`src/rtl/opb_regbank_pkg.sv`:
```
// ============================================================================
// Module   : opb_regbank_pkg
// Purpose  : Shared constants, word-map helpers and handshake state type.
// Revision : 1.0
// ============================================================================
`default_nettype none

package opb_regbank_pkg;

    localparam int STATUS_UPD_LSB  = 0;
    localparam int STATUS_OVR_LSB  = 16;
    localparam int CTRL_FREEZE_BIT = 0;
    localparam int MAX_REGS        = 16;

    typedef enum logic [0:0] {
        IDLE = 1'b0,
        ACK  = 1'b1
    } opb_state_e;

    function automatic int STATUS_WORD(input int n);
        return n;
    endfunction

    function automatic int CTRL_WORD(input int n);
        return n + 1;
    endfunction

endpackage

`default_nettype wire

```
`src/rtl/opb_regbank_decode.sv`:
```
// ============================================================================
// Module   : opb_regbank_decode
// Purpose  : OPB window decode, word index and single-cycle ack handshake.
// Revision : 1.0
// ============================================================================
`default_nettype none

module opb_regbank_decode
    import opb_regbank_pkg::*;
#(
    parameter logic [31:0] C_BASEADDR = 32'h0000_0000,
    parameter logic [31:0] C_HIGHADDR = 32'h0000_00FF
) (
    input  logic        clk,
    input  logic        rst,
    input  logic        i_select,
    input  logic        i_rnw,
    input  logic [31:0] i_abus,
    output logic        o_rd_stb,
    output logic        o_wr_stb,
    output logic [29:0] o_word,
    output logic        o_ack
);

    opb_state_e  state_q;
    opb_state_e  state_d;
    logic [32:0] w_off;
    logic [32:0] w_top;
    logic        w_hit;
    logic        unused_bits;

    // Borrow bits give the range check without constant-folding compares on a zero base.
    assign w_off  = {1'b0, i_abus} - {1'b0, C_BASEADDR};
    assign w_top  = {1'b0, C_HIGHADDR} - {1'b0, i_abus};
    assign w_hit  = i_select & ~w_off[32] & ~w_top[32];
    assign o_word = w_off[31:2];
    assign unused_bits = ^{w_off[1:0], w_top[31:0]};

    assign o_ack    = (state_q == ACK);
    assign o_rd_stb = (state_q == IDLE) & w_hit & i_rnw;
    assign o_wr_stb = (state_q == IDLE) & w_hit & ~i_rnw;

    always_comb begin
        state_d = state_q;
        case (state_q)
            IDLE:    if (w_hit && !o_ack) state_d = ACK;
            ACK:     state_d = IDLE;
            default: state_d = IDLE;
        endcase
    end

    always_ff @(posedge clk) begin
        if (rst) state_q <= IDLE;
        else     state_q <= state_d;
    end

endmodule

`default_nettype wire

```
`src/rtl/opb_register_bank_simulink2ppc.sv`:
```
// ============================================================================
// Module   : opb_register_bank_simulink2ppc
// Purpose  : NUM_REGS user capture registers with sticky status and freeze,
//            read over OPB. Optional: OPB_REGBANK_COHERENT_SNAP_EN.
// Revision : 1.0
// ============================================================================
`default_nettype none

module opb_register_bank_simulink2ppc
    import opb_regbank_pkg::*;
#(
    parameter logic [31:0] C_BASEADDR   = 32'h0000_0000,
    parameter logic [31:0] C_HIGHADDR   = 32'h0000_00FF,
    parameter int          C_OPB_AWIDTH = 32,
    parameter int          C_OPB_DWIDTH = 32,
    parameter              C_FAMILY     = "virtex5",
    parameter int          NUM_REGS     = 4,
    parameter int          DATA_WIDTH   = 32
) (
    input  logic                           OPB_Clk,
    input  logic                           OPB_Rst,
    output logic [0:31]                    Sl_DBus,
    output logic                           Sl_errAck,
    output logic                           Sl_retry,
    output logic                           Sl_toutSup,
    output logic                           Sl_xferAck,
    input  logic [0:31]                    OPB_ABus,
    input  logic [0:3]                     OPB_BE,
    input  logic [0:31]                    OPB_DBus,
    input  logic                           OPB_RNW,
    input  logic                           OPB_select,
    input  logic                           OPB_seqAddr,
    input  logic [NUM_REGS*DATA_WIDTH-1:0] user_data_in,
    input  logic [NUM_REGS-1:0]            user_valid,
    output logic                           user_frozen
);

    logic                  dec_rd_stb;
    logic                  dec_wr_stb;
    logic                  dec_ack;
    logic [29:0]           dec_word;

    logic [DATA_WIDTH-1:0] regs_q [NUM_REGS];
    logic [DATA_WIDTH-1:0] regs_d [NUM_REGS];
    logic [DATA_WIDTH-1:0] rd_src [NUM_REGS];
    logic [NUM_REGS-1:0]   upd_q, upd_d, ovr_q, ovr_d;
    logic [NUM_REGS-1:0]   cap, upd_kept;
    logic                  freeze_q, freeze_d;
    logic                  stat_rd_q, stat_rd_d;
    logic                  ctrl_wr_q, ctrl_wr_d;
    logic                  ctrl_wval_q, ctrl_wval_d;
    logic [31:0]           dbus_q, dbus_d, rdata;
    logic                  unused_ok;

    opb_regbank_decode #(
        .C_BASEADDR (C_BASEADDR),
        .C_HIGHADDR (C_HIGHADDR)
    ) u_decode (
        .clk      (OPB_Clk),
        .rst      (OPB_Rst),
        .i_select (OPB_select),
        .i_rnw    (OPB_RNW),
        .i_abus   (OPB_ABus),
        .o_rd_stb (dec_rd_stb),
        .o_wr_stb (dec_wr_stb),
        .o_word   (dec_word),
        .o_ack    (dec_ack)
    );

`ifdef OPB_REGBANK_COHERENT_SNAP_EN
    logic [DATA_WIDTH-1:0] shadow_q [NUM_REGS];
    logic [DATA_WIDTH-1:0] shadow_d [NUM_REGS];

    always_comb begin
        shadow_d = shadow_q;
        if (dec_rd_stb && dec_word == 30'd0) shadow_d = regs_q;
        rd_src    = shadow_q;
        rd_src[0] = regs_q[0];
    end

    always_ff @(posedge OPB_Clk) begin
        for (int k = 0; k < NUM_REGS; k++) begin
            if (OPB_Rst) shadow_q[k] <= '0;
            else         shadow_q[k] <= shadow_d[k];
        end
    end
`else
    always_comb rd_src = regs_q;
`endif

    always_comb begin
        rdata = '0;
        for (int k = 0; k < NUM_REGS; k++) begin
            if (dec_word == 30'(k)) rdata = 32'(rd_src[k]);
        end
        if (dec_word == 30'(STATUS_WORD(NUM_REGS))) begin
            rdata[STATUS_UPD_LSB +: NUM_REGS] = upd_q;
            rdata[STATUS_OVR_LSB +: NUM_REGS] = ovr_q;
        end
        if (dec_word == 30'(CTRL_WORD(NUM_REGS))) rdata[CTRL_FREEZE_BIT] = freeze_q;
    end

    always_comb begin
        regs_d = regs_q;
        cap    = user_valid & {NUM_REGS{~freeze_q}};
        for (int k = 0; k < NUM_REGS; k++) begin
            if (cap[k]) regs_d[k] = user_data_in[k*DATA_WIDTH +: DATA_WIDTH];
        end
        // Clear is applied before capture so a same-cycle capture survives without flagging overrun.
        upd_kept = upd_q & ~{NUM_REGS{dec_ack & stat_rd_q}};
        upd_d    = upd_kept | cap;
        ovr_d    = (ovr_q & ~{NUM_REGS{dec_ack & stat_rd_q}}) | (cap & upd_kept);

        freeze_d = freeze_q;
        if (dec_ack && ctrl_wr_q) freeze_d = ctrl_wval_q;

        stat_rd_d   = dec_rd_stb & (dec_word == 30'(STATUS_WORD(NUM_REGS)));
        ctrl_wr_d   = dec_wr_stb & (dec_word == 30'(CTRL_WORD(NUM_REGS))) & OPB_BE[3];
        ctrl_wval_d = OPB_DBus[31];
        dbus_d      = dec_rd_stb ? rdata : 32'd0;
    end

    always_ff @(posedge OPB_Clk) begin
        if (OPB_Rst) begin
            for (int k = 0; k < NUM_REGS; k++) regs_q[k] <= '0;
            upd_q       <= '0;
            ovr_q       <= '0;
            freeze_q    <= 1'b0;
            stat_rd_q   <= 1'b0;
            ctrl_wr_q   <= 1'b0;
            ctrl_wval_q <= 1'b0;
            dbus_q      <= '0;
        end else begin
            for (int k = 0; k < NUM_REGS; k++) regs_q[k] <= regs_d[k];
            upd_q       <= upd_d;
            ovr_q       <= ovr_d;
            freeze_q    <= freeze_d;
            stat_rd_q   <= stat_rd_d;
            ctrl_wr_q   <= ctrl_wr_d;
            ctrl_wval_q <= ctrl_wval_d;
            dbus_q      <= dbus_d;
        end
    end

    assign Sl_DBus     = dbus_q;
    assign Sl_xferAck  = dec_ack;
    assign Sl_errAck   = 1'b0;
    assign Sl_retry    = 1'b0;
    assign Sl_toutSup  = 1'b0;
    assign user_frozen = freeze_q;

    assign unused_ok = ^{OPB_seqAddr, OPB_DBus[0:30], OPB_BE[0:2],
                         C_FAMILY[0], C_OPB_AWIDTH[0], C_OPB_DWIDTH[0]};

endmodule

`default_nettype wire

```
`config.mk`:
```
export PLATFORM = asap7
export DESIGN_NAME = opb_register_bank_simulink2ppc
export DESIGN_NICKNAME = d
export VERILOG_FILES = /design/src/rtl/opb_regbank_pkg.sv /design/src/rtl/opb_regbank_decode.sv /design/src/rtl/opb_register_bank_simulink2ppc.sv
export SDC_FILE = /design/constraint.sdc
export NUM_CORES = 1
export LEC_CHECK = 0
export BUFFER_PORTS_ARGS = -buffer_cell BUFx2_ASAP7_75t_R
export CAP_MARGIN = 0
export CORE_MARGIN = 2
export CORE_UTILIZATION = 34
export CORNER = BC
export CTS_CLUSTER_DIAMETER = 8
export DETAILED_ROUTE_END_ITERATION = 12
export PLACE_DENSITY_LB_ADDON = 0.12
export SKIP_CTS_REPAIR_TIMING = 1
export SLEW_MARGIN = 5
export SYNTH_ARGS = -nofsm -noshare
export SYNTH_HDL_FRONTEND = slang
export SYNTH_HIERARCHICAL = 1
export SYNTH_MINIMUM_KEEP_SIZE = 0
export SYNTH_SLANG_ARGS = --single-unit
```
`constraint.sdc`:
```
# times in ps, capacitances in fF
create_clock -name OPB_Clk -period 260 [get_ports OPB_Clk]
set_input_delay 52 -clock OPB_Clk [delete_from_list [all_inputs] [get_ports OPB_Clk]]
set_output_delay 52 -clock OPB_Clk [all_outputs]
set_load 1 [all_outputs]
```
==> results_dict.tcl, run 1 <==
set metrics [dict create \
    cts_buffers 17 \
    yosys_register_bits 173 \
    cts.path.max_buffers 2 \
    overflow 0 \
    rsz0062_at_grt "no" \
    drc 0 \
    cts.sinks 173 \
    dieArea_um2 490 \
    cts_tree "built" \
    drv_cap 0 \
    totalPowerFinal_mw 2.41 \
    slowest_stage "DFFHQNx1" \
    crit_fanout 5 \
    pwr-share-clk_pct 43.0 \
    worstPathRequired_ps 208 \
    synthTopCellsByCount "173 x DFFHQNx1, 135 x NAND2x1, 129 x OA211x2" \
    io_buffers 201 \
    drv_slew 0 \
    tightest_slew_ps 102 \
    p_int_mw 1.82 \
    combPwrFrac_pct 11.0 \
    htreeDepth 4 \
    worstSetupPathType "register to primary output" \
    synth_most_common_cell "DFFHQNx1" \
    outcome "complete, no violations" \
    netlist_area_um2 112 \
    fin_skew_ps 4.38 \
    clock.fmax_mhz 4260 \
    hold_class "input port to register" \
    place_area_um2 127 \
    post_drt_wl_per_cell_um 2.81 \
    ir_worst_vdd_v 0.00753 \
    fin_cells 1126 \
    post-route-period-util_pct 90.2 \
    yosys-top-cells-area "DFFHQNx1 45%, OA211x2 13%, NAND2x1 11%" \
    drt_iter0_markers 145 \
    grt_use_total_pct 7.66 \
    vias 8150 \
    switching_power_mw 0.581 \
    die_h_um 22.1 \
    grt_pass1_vias 7525 \
    pin_count 242 \
    yosysWarnings 33 \
    setup_viol 0 \
    synth_top_area_share_pct 45.1 \
    clock_latency_ps 65 \
    slowest_delay_ps 70 \
    hold_viol_final 0 \
    crit_family "flip-flops" \
    rows 66 \
    ys_seq_area_share_pct 45.1 \
    arrival_ps 183 \
    multi_input_area_um2 50.9 \
    switching_share_pct 24.2 \
    leakagePower_nw 84.3 \
    dp_hpwl_um 2350 \
    root_buffer "BUFx4" \
    synth_ff_type "DFFHQNx1" \
    first_pass_iters 4 \
    synthCells 824 \
    ys_types 28 \
    async_flop_share_pct 0 \
    cp-start-kind "register" \
    grt_pass1_wl_um 4520 \
    yosys.area.top_type "DFFHQNx1" \
    viasPerCell 7.24 \
    diodes 0 \
    num-fill-cells 1690 \
    p_per_area_nw_per_um2 18000 \
    detail-route-antenna-nets 0 \
    wirelength_um 3170 \
    regArea_um2 50.4 \
    cp_num_buf_inv 2 \
    crit_chain "INVx1 -> BUFx2" \
    final_area_um2 133 \
    drive_above_1_share_pct 46.9 \
    core_area_um2 321 \
    routabilityCongestion 0.560 \
    nNetsFinal 1186 \
    dp_cells 1093 \
    area_growth_pct 19.1 \
    min_period_ps 235 \
    p_seq_share_pct 46.0 \
    setup-tns-final_ps 0 \
    relSlewSlack_pct 68.1 \
    initial_utilization_pct 34.8 \
    grt_start_max_net_pins 67 \
    chipWidth_um 22.1 \
    avgSynthCellArea_um2 0.136 \
    path_clk_slew_ps 16 \
    end_kind "primary output" \
]
cells by family after synthesis:
| kind of cell | synth area share, % |
|---|---|
| compound gates | 25.8 |
| other cells | 0.0391 |
| flops | 45.1 |
| buf+inv | 9.63 |
| simple gates | 19.4 |
path summary, 6_finish.rpt:
check,startpoint,to,slack [ps],cells after the start
hold / removal,user_data_in[33],rd_src[65],5,2
setup / recovery,user_frozen,user_frozen,25,2
hold reg to reg,ctrl_wval_q,user_frozen,42,2
setup reg to reg,u_decode/o_ack,Sl_DBus[10],55,8
power groups by stage:
stage	sequential, mW	clock (mW)	combinational, mW
finish	1.11	1.03	0.266
global route	1.11	1.08	0.279
CTS	1.11	1.05	0.266
detailed placement	1.14	0	0.265
global placement	1.14	0	0.265
floorplan	1.13	0	0.198
stage by stage:
stage	setup WS, ps	hold WS (ps)	util [%]
final	25.4	5.48	41.5
after global routing	17.4	1.30	41.5
after detailed placement	-0.133	42.8	39.5
after floorplan	10.7	40.6	-
after CTS	21.5	-3.66	41.4
after global placement	0.315	42.3	39.5
layout by cell type (no fill, tap or decap), types with 16 or more instances in the layout:
cell type / instances
BUFx2: 204
DFFHQNx1: 173
NAND2x1: 131
OA211x2: 129
INVx1: 67
OAI22x1: 35
AND2x2: 34
OR4x1: 22
OAI21x1: 22
BUFx3: 21
OA21x2: 19
AO32x1: 19
BUFx10: 16
layer usage:
layer | up-vias | routed length, um | track usage, %
M7 | - | 0 | 0
M6 | 0 | 0 | 0
M5 | 0 | 208 | 3.14
M4 | 130 | 330 | 4.18
M3 | 469 | 1350 | 13.7
M2 | 4389 | 1280 | 16.8
M1 | 3162 | - | -
state kept, by name, summed over array words and instances, names as in the netlist:
name            count
Sl_DBus            32
ctrl_wr_q           1
ctrl_wval_q         1
ovr_q               4
rd_src            128
stat_rd_q           1
u_decode/o_ack      1
upd_q               4
user_frozen         1
area by class of cell:
cell class / count / share of cell area [%]
Multi-Input combinational cell: 481 / 38.2
Sequential cell: 173 / 37.9
Timing Repair Buffer: 237 / 14.0
Clock buffer: 25 / 4.12
Tap cell: 132 / 2.89
Inverter: 68 / 2.24
Clock inverter: 7 / 0.667
Tie cell: 3 / 0.0985
Note: power is estimated with default switching activity, not from simulation.
==> run 2, diff against run 1 <==
--- a/config.mk
+++ b/config.mk
@@ -6,7 +6,7 @@
 export NUM_CORES = 1
 export LEC_CHECK = 0
 export BUFFER_PORTS_ARGS = -buffer_cell BUFx2_ASAP7_75t_R
-export CAP_MARGIN = 0
+export CAP_MARGIN = 40
 export CORE_MARGIN = 2
 export CORE_UTILIZATION = 34
 export CORNER = BC
==> constraint.sdc (replaced) <==
# times in ps, capacitances in fF
create_clock -name OPB_Clk -period 237 [get_ports OPB_Clk]
set_input_delay 47.4 -clock OPB_Clk [delete_from_list [all_inputs] [get_ports OPB_Clk]]
set_output_delay 47.4 -clock OPB_Clk [all_outputs]
set_load 1 [all_outputs]
==> results_dict.tcl, run 2 (synthesis results as in run 1) <==
set metrics [dict create \
    area_growth_pct 25.8 \
    chipWidth_um 22.1 \
    dieArea_um2 490 \
    diodes 0 \
    cts.path.max_buffers 2 \
    fin_skew_ps 4.38 \
    drive_above_1_share_pct 52.5 \
    rows 66 \
    clock_latency_ps 64 \
    nNetsFinal 1303 \
    initial_utilization_pct 34.8 \
    crit_fanout 5 \
    detail-route-antenna-nets 0 \
    cp-start-kind "register" \
    leakagePower_nw 88.5 \
    vias 8522 \
    worstSetupPathType "register to primary output" \
    cts_buffers 17 \
    end_kind "primary output" \
    hold_class "input port to register" \
    path_clk_slew_ps 15 \
    routabilityCongestion 0.576 \
    rsz0062_at_grt "no" \
    most-common-layout-cells "313 x BUFx2, 173 x DFFHQNx1, 131 x NAND2x1" \
    relSlewSlack_pct 42.3 \
    post-route-period-util_pct 95.8 \
    pin_count 242 \
    grt_start_max_net_pins 78 \
    final_core_util_pct 43.8 \
    min_period_ps 227 \
    drv_cap 0 \
    layout_commonest_cell "BUFx2" \
    worstPathRequired_ps 190 \
    io_buffers 201 \
    tightest_slew_ps 185 \
    worst_slack_ps 9.87 \
    hold_viol_final 0 \
    drv_slew 0 \
    cts_tree "built" \
    post-place-ws_ps -10.5 \
    arrival_ps 180 \
    root_buffer "BUFx4" \
    dp_hpwl_um 2350 \
    clock.fmax_mhz 4400 \
    setup_viol 0 \
    core_area_um2 321 \
    drt_iter0_markers 210 \
    drc 0 \
    grt_use_total_pct 7.64 \
    outcome "complete, no violations" \
    largest_register_ffs 128 \
    cts.sinks 173 \
    grt_pass1_vias 7422 \
    p_per_area_nw_per_um2 17900 \
    ir_worst_vdd_v 0.00772 \
    post_drt_wl_per_cell_um 2.56 \
    wirelength_um 3180 \
    viasPerCell 6.86 \
    htreeDepth 4 \
    die_h_um 22.1 \
    overflow 0 \
    grt_pass1_wl_um 4500 \
    first_pass_iters 4 \
    num-fill-cells 1660 \
]
## run 2: cell types whose count changed in the layout (fill, tap and decap cells not counted), moves of 2 or more
cell / before / now
INVx5: 3 / 1
BUFx2: 204 / 313
INVx3: 2 / 4
BUFx3: 21 / 28
INVx6: 1 / 5
BUFx24: 4 / 0
## run 2: final cells by class
cell class | instances | area (um2) | share of cell area [%]
flip-flops and latches | 173 | 50.4 | 35.8
multi-input cells | 481 | 50.9 | 36.1
clock inverters | 12 | 1.47 | 1.05
clock buffers | 20 | 3.83 | 2.72
inverters | 68 | 2.99 | 2.12
repair buffers | 354 | 27.2 | 19.3
tie cells | 3 | 0.131 | 0.0932
well taps | 132 | 3.85 | 2.73
## run 2: routing by layer
layer  GRT usage [%]  up-vias  wire length [um]
M7                 0        -                 0
M6                 0        0                 0
M3              14.1      410              1490
M1                 -     3396                 -
M4              3.80      122               247
M5              4.17        0               195
M2              15.6     4594              1250
## run 2: worst paths after layout
path	start	slack, ps	to	cells past startpoint
setup reg to reg	u_decode/o_ack	31	Sl_DBus[0]	7
hold reg to reg	ctrl_wval_q	42	user_frozen	2
setup / recovery	user_frozen	10	user_frozen	2
hold / removal	user_data_in[105]	3	rd_src[9]	2
## run 2: worst max-delay path, stage by stage (launching register included)
cell      delay, ps
DFFHQNx1         69
INVx1            25
BUFx2            21
## run 2: per-stage QoR
| stage | hold slack, ps | instances | TNS [ps] | cell area, um2 | total power, mW |
|---|---|---|---|---|---|
| after floorplan | 40.6 | 826 | -31.1 | 112 | 1.46 |
| after global placement | 41.6 | 1099 | -242 | 127 | 1.54 |
| after detailed placement | 41.7 | 1099 | -248 | 127 | 1.54 |
| after CTS | -9.45 | 1131 | 0 | 133 | 2.49 |
| after global routing | 0.0575 | 1243 | 0 | 141 | 2.59 |
| final | 2.55 | 1243 | 0 | 141 | 2.52 |
## run 2: where the power goes
part	switching, mW	leakage, nW	total (mW)	internal [mW]
registers	0.0499	27.9	1.21	1.16
logic	0.139	56.0	0.335	0.195
clock network	0.480	4.62	0.967	0.487
total	0.669	88.5	2.52	1.85
==> run 3, diff against run 2 <==
--- a/config.mk
+++ b/config.mk
@@ -7,6 +7,8 @@
 export LEC_CHECK = 0
 export BUFFER_PORTS_ARGS = -buffer_cell BUFx2_ASAP7_75t_R
 export CAP_MARGIN = 40
+export CELL_PAD_IN_SITES_DETAIL_PLACEMENT = 2
+export CELL_PAD_IN_SITES_GLOBAL_PLACEMENT = 2
 export CORE_MARGIN = 2
 export CORE_UTILIZATION = 34
 export CORNER = BC
==> results_dict.tcl, run 3 (synthesis results as in run 1) <==
set metrics [dict create \
    most-common-layout-cells "293 x BUFx2, 172 x DFFHQNx1, 131 x NAND2x1" \
    setup_viol 0 \
    end_kind "primary output" \
    rrSetupSlack_ps 33 \
    worstPathRequired_ps 190 \
    routabilityCongestion 0.552 \
    rsz0062_at_grt "no" \
    dp_hpwl_um 2520 \
    initial_utilization_pct 34.8 \
    p_per_area_nw_per_um2 18300 \
    area_growth_pct 25.4 \
    drc 0 \
    drive_above_1_share_pct 52.1 \
    fin_hold_ws_ps 4.27 \
    die_h_um 22.1 \
    root_buffer "BUFx4" \
    r2r_end "Sl_DBus[8]" \
    diodes 0 \
    cts_buffers 17 \
    final_core_util_pct 43.7 \
    totalPowerFinal_mw 2.56 \
    hold_class "input port to register" \
    top_usage_layer "M2" \
    detail-route-antenna-nets 0 \
    io_buffers 201 \
    hold_viol_final 0 \
    cts_tree "built" \
    grt_use_m3_pct 13.0 \
    post_drt_wl_per_cell_um 2.73 \
    wirelength_um 3370 \
    pin_count 242 \
    worstSetupPathType "register to primary output" \
    globalRoutem2Util_pct 19.4 \
    cp-start-kind "register" \
    cts.sinks 173 \
    ir_worst_vdd_v 0.00596 \
    num-fill-cells 2062 \
    tightest_slew_ps 112 \
    outcome "complete, no violations" \
    overflow 0 \
    relSlewSlack_pct 65.0 \
    largest_register_ffs 128 \
    grt_start_max_net_pins 67 \
    crit_end "user_frozen" \
    multi_input_area_um2 50.9 \
    grt_pass1_vias 7916 \
    rows 66 \
    drv_slew 0 \
    path_clk_slew_ps 13 \
    cts.path.max_buffers 2 \
    grt_use_total_pct 8.06 \
    dp_cells 1108 \
    post-route-period-util_pct 92.5 \
    drt_iter0_markers 208 \
    htreeDepth 4 \
    crit_fanout 5 \
    nNetsFinal 1292 \
    grt_pass1_wl_um 4820 \
    rr_worst_depth 8 \
    min_period_ps 219 \
    fin_cells 1232 \
    core_area_um2 321 \
    chipWidth_um 22.1 \
    dieArea_um2 490 \
    layout_commonest_cell "BUFx2" \
    regArea_um2 50.5 \
    viasPerCell 7.06 \
    r2r-start "u_decode/o_ack" \
    crit_start "user_frozen" \
    leakagePower_nw 89.3 \
    first_pass_iters 4 \
    use_m4_pct 4.59 \
    fin_skew_ps 4.29 \
    drv_cap 0 \
    arrival_ps 172 \
    clock.fmax_mhz 4560 \
    clock_latency_ps 64 \
    vias 8694 \
]
## run 3: report_power, final
| part | total, mW | internal, mW | leakage, nW | switching (mW) |
|---|---|---|---|---|
| registers | 1.22 | 1.16 | 27.9 | 0.0514 |
| logic | 0.328 | 0.189 | 56.4 | 0.138 |
| clock network | 1.02 | 0.585 | 5.00 | 0.435 |
| total | 2.56 | 1.94 | 89.3 | 0.625 |
## run 3: worst min path at each step
stage	from	to	slack [ps]	cells past startpoint
3_5_place_dp	ctrl_wval_q	user_frozen	42	2
3_3_place_gp	ctrl_wval_q	user_frozen	41	2
4_1_cts	OPB_DBus[31]	ctrl_wval_q	-8	2
6_report	user_data_in[111]	rd_src[15]	4	2
2_1_floorplan	ctrl_wval_q	user_frozen	41	2
5_1_grt	user_data_in[54]	rd_src[86]	-0.2	2
## run 3: layout make-up
cell class	count	share of cell area, %
tap	132	2.74
timing repair buffer	343	18.9
clock inverter	6	0.353
clock buffer	26	3.54
multi-input combinational	481	36.3
sequential	173	36.0
inverter	68	2.13
tie	3	0.0935
## run 3: per-stage QoR
stage / TNS [ps] / cell area (um2) / setup slack, ps
6_report: 0 / 140 / 17.9
5_1_grt: 0 / 140 / 7.83
3_5_place_dp: -326 / 128 / -13.3
4_1_cts: -2.83 / 134 / -2.83
2_1_floorplan: -31.1 / 112 / -4.73
3_3_place_gp: -295 / 128 / -12.6
## run 3: worst max-delay path: stages (launching register included)
cell and delay (ps):
DFFHQNx2 63, INVx1 25, BUFx2 20
## run 3: routing by layer
metal	routed length (um)	part of all wire, %
M5	172	5.1
M4	330	9.8
M2	1520	45
M6	0	0
M7	0	0
M3	1340	40
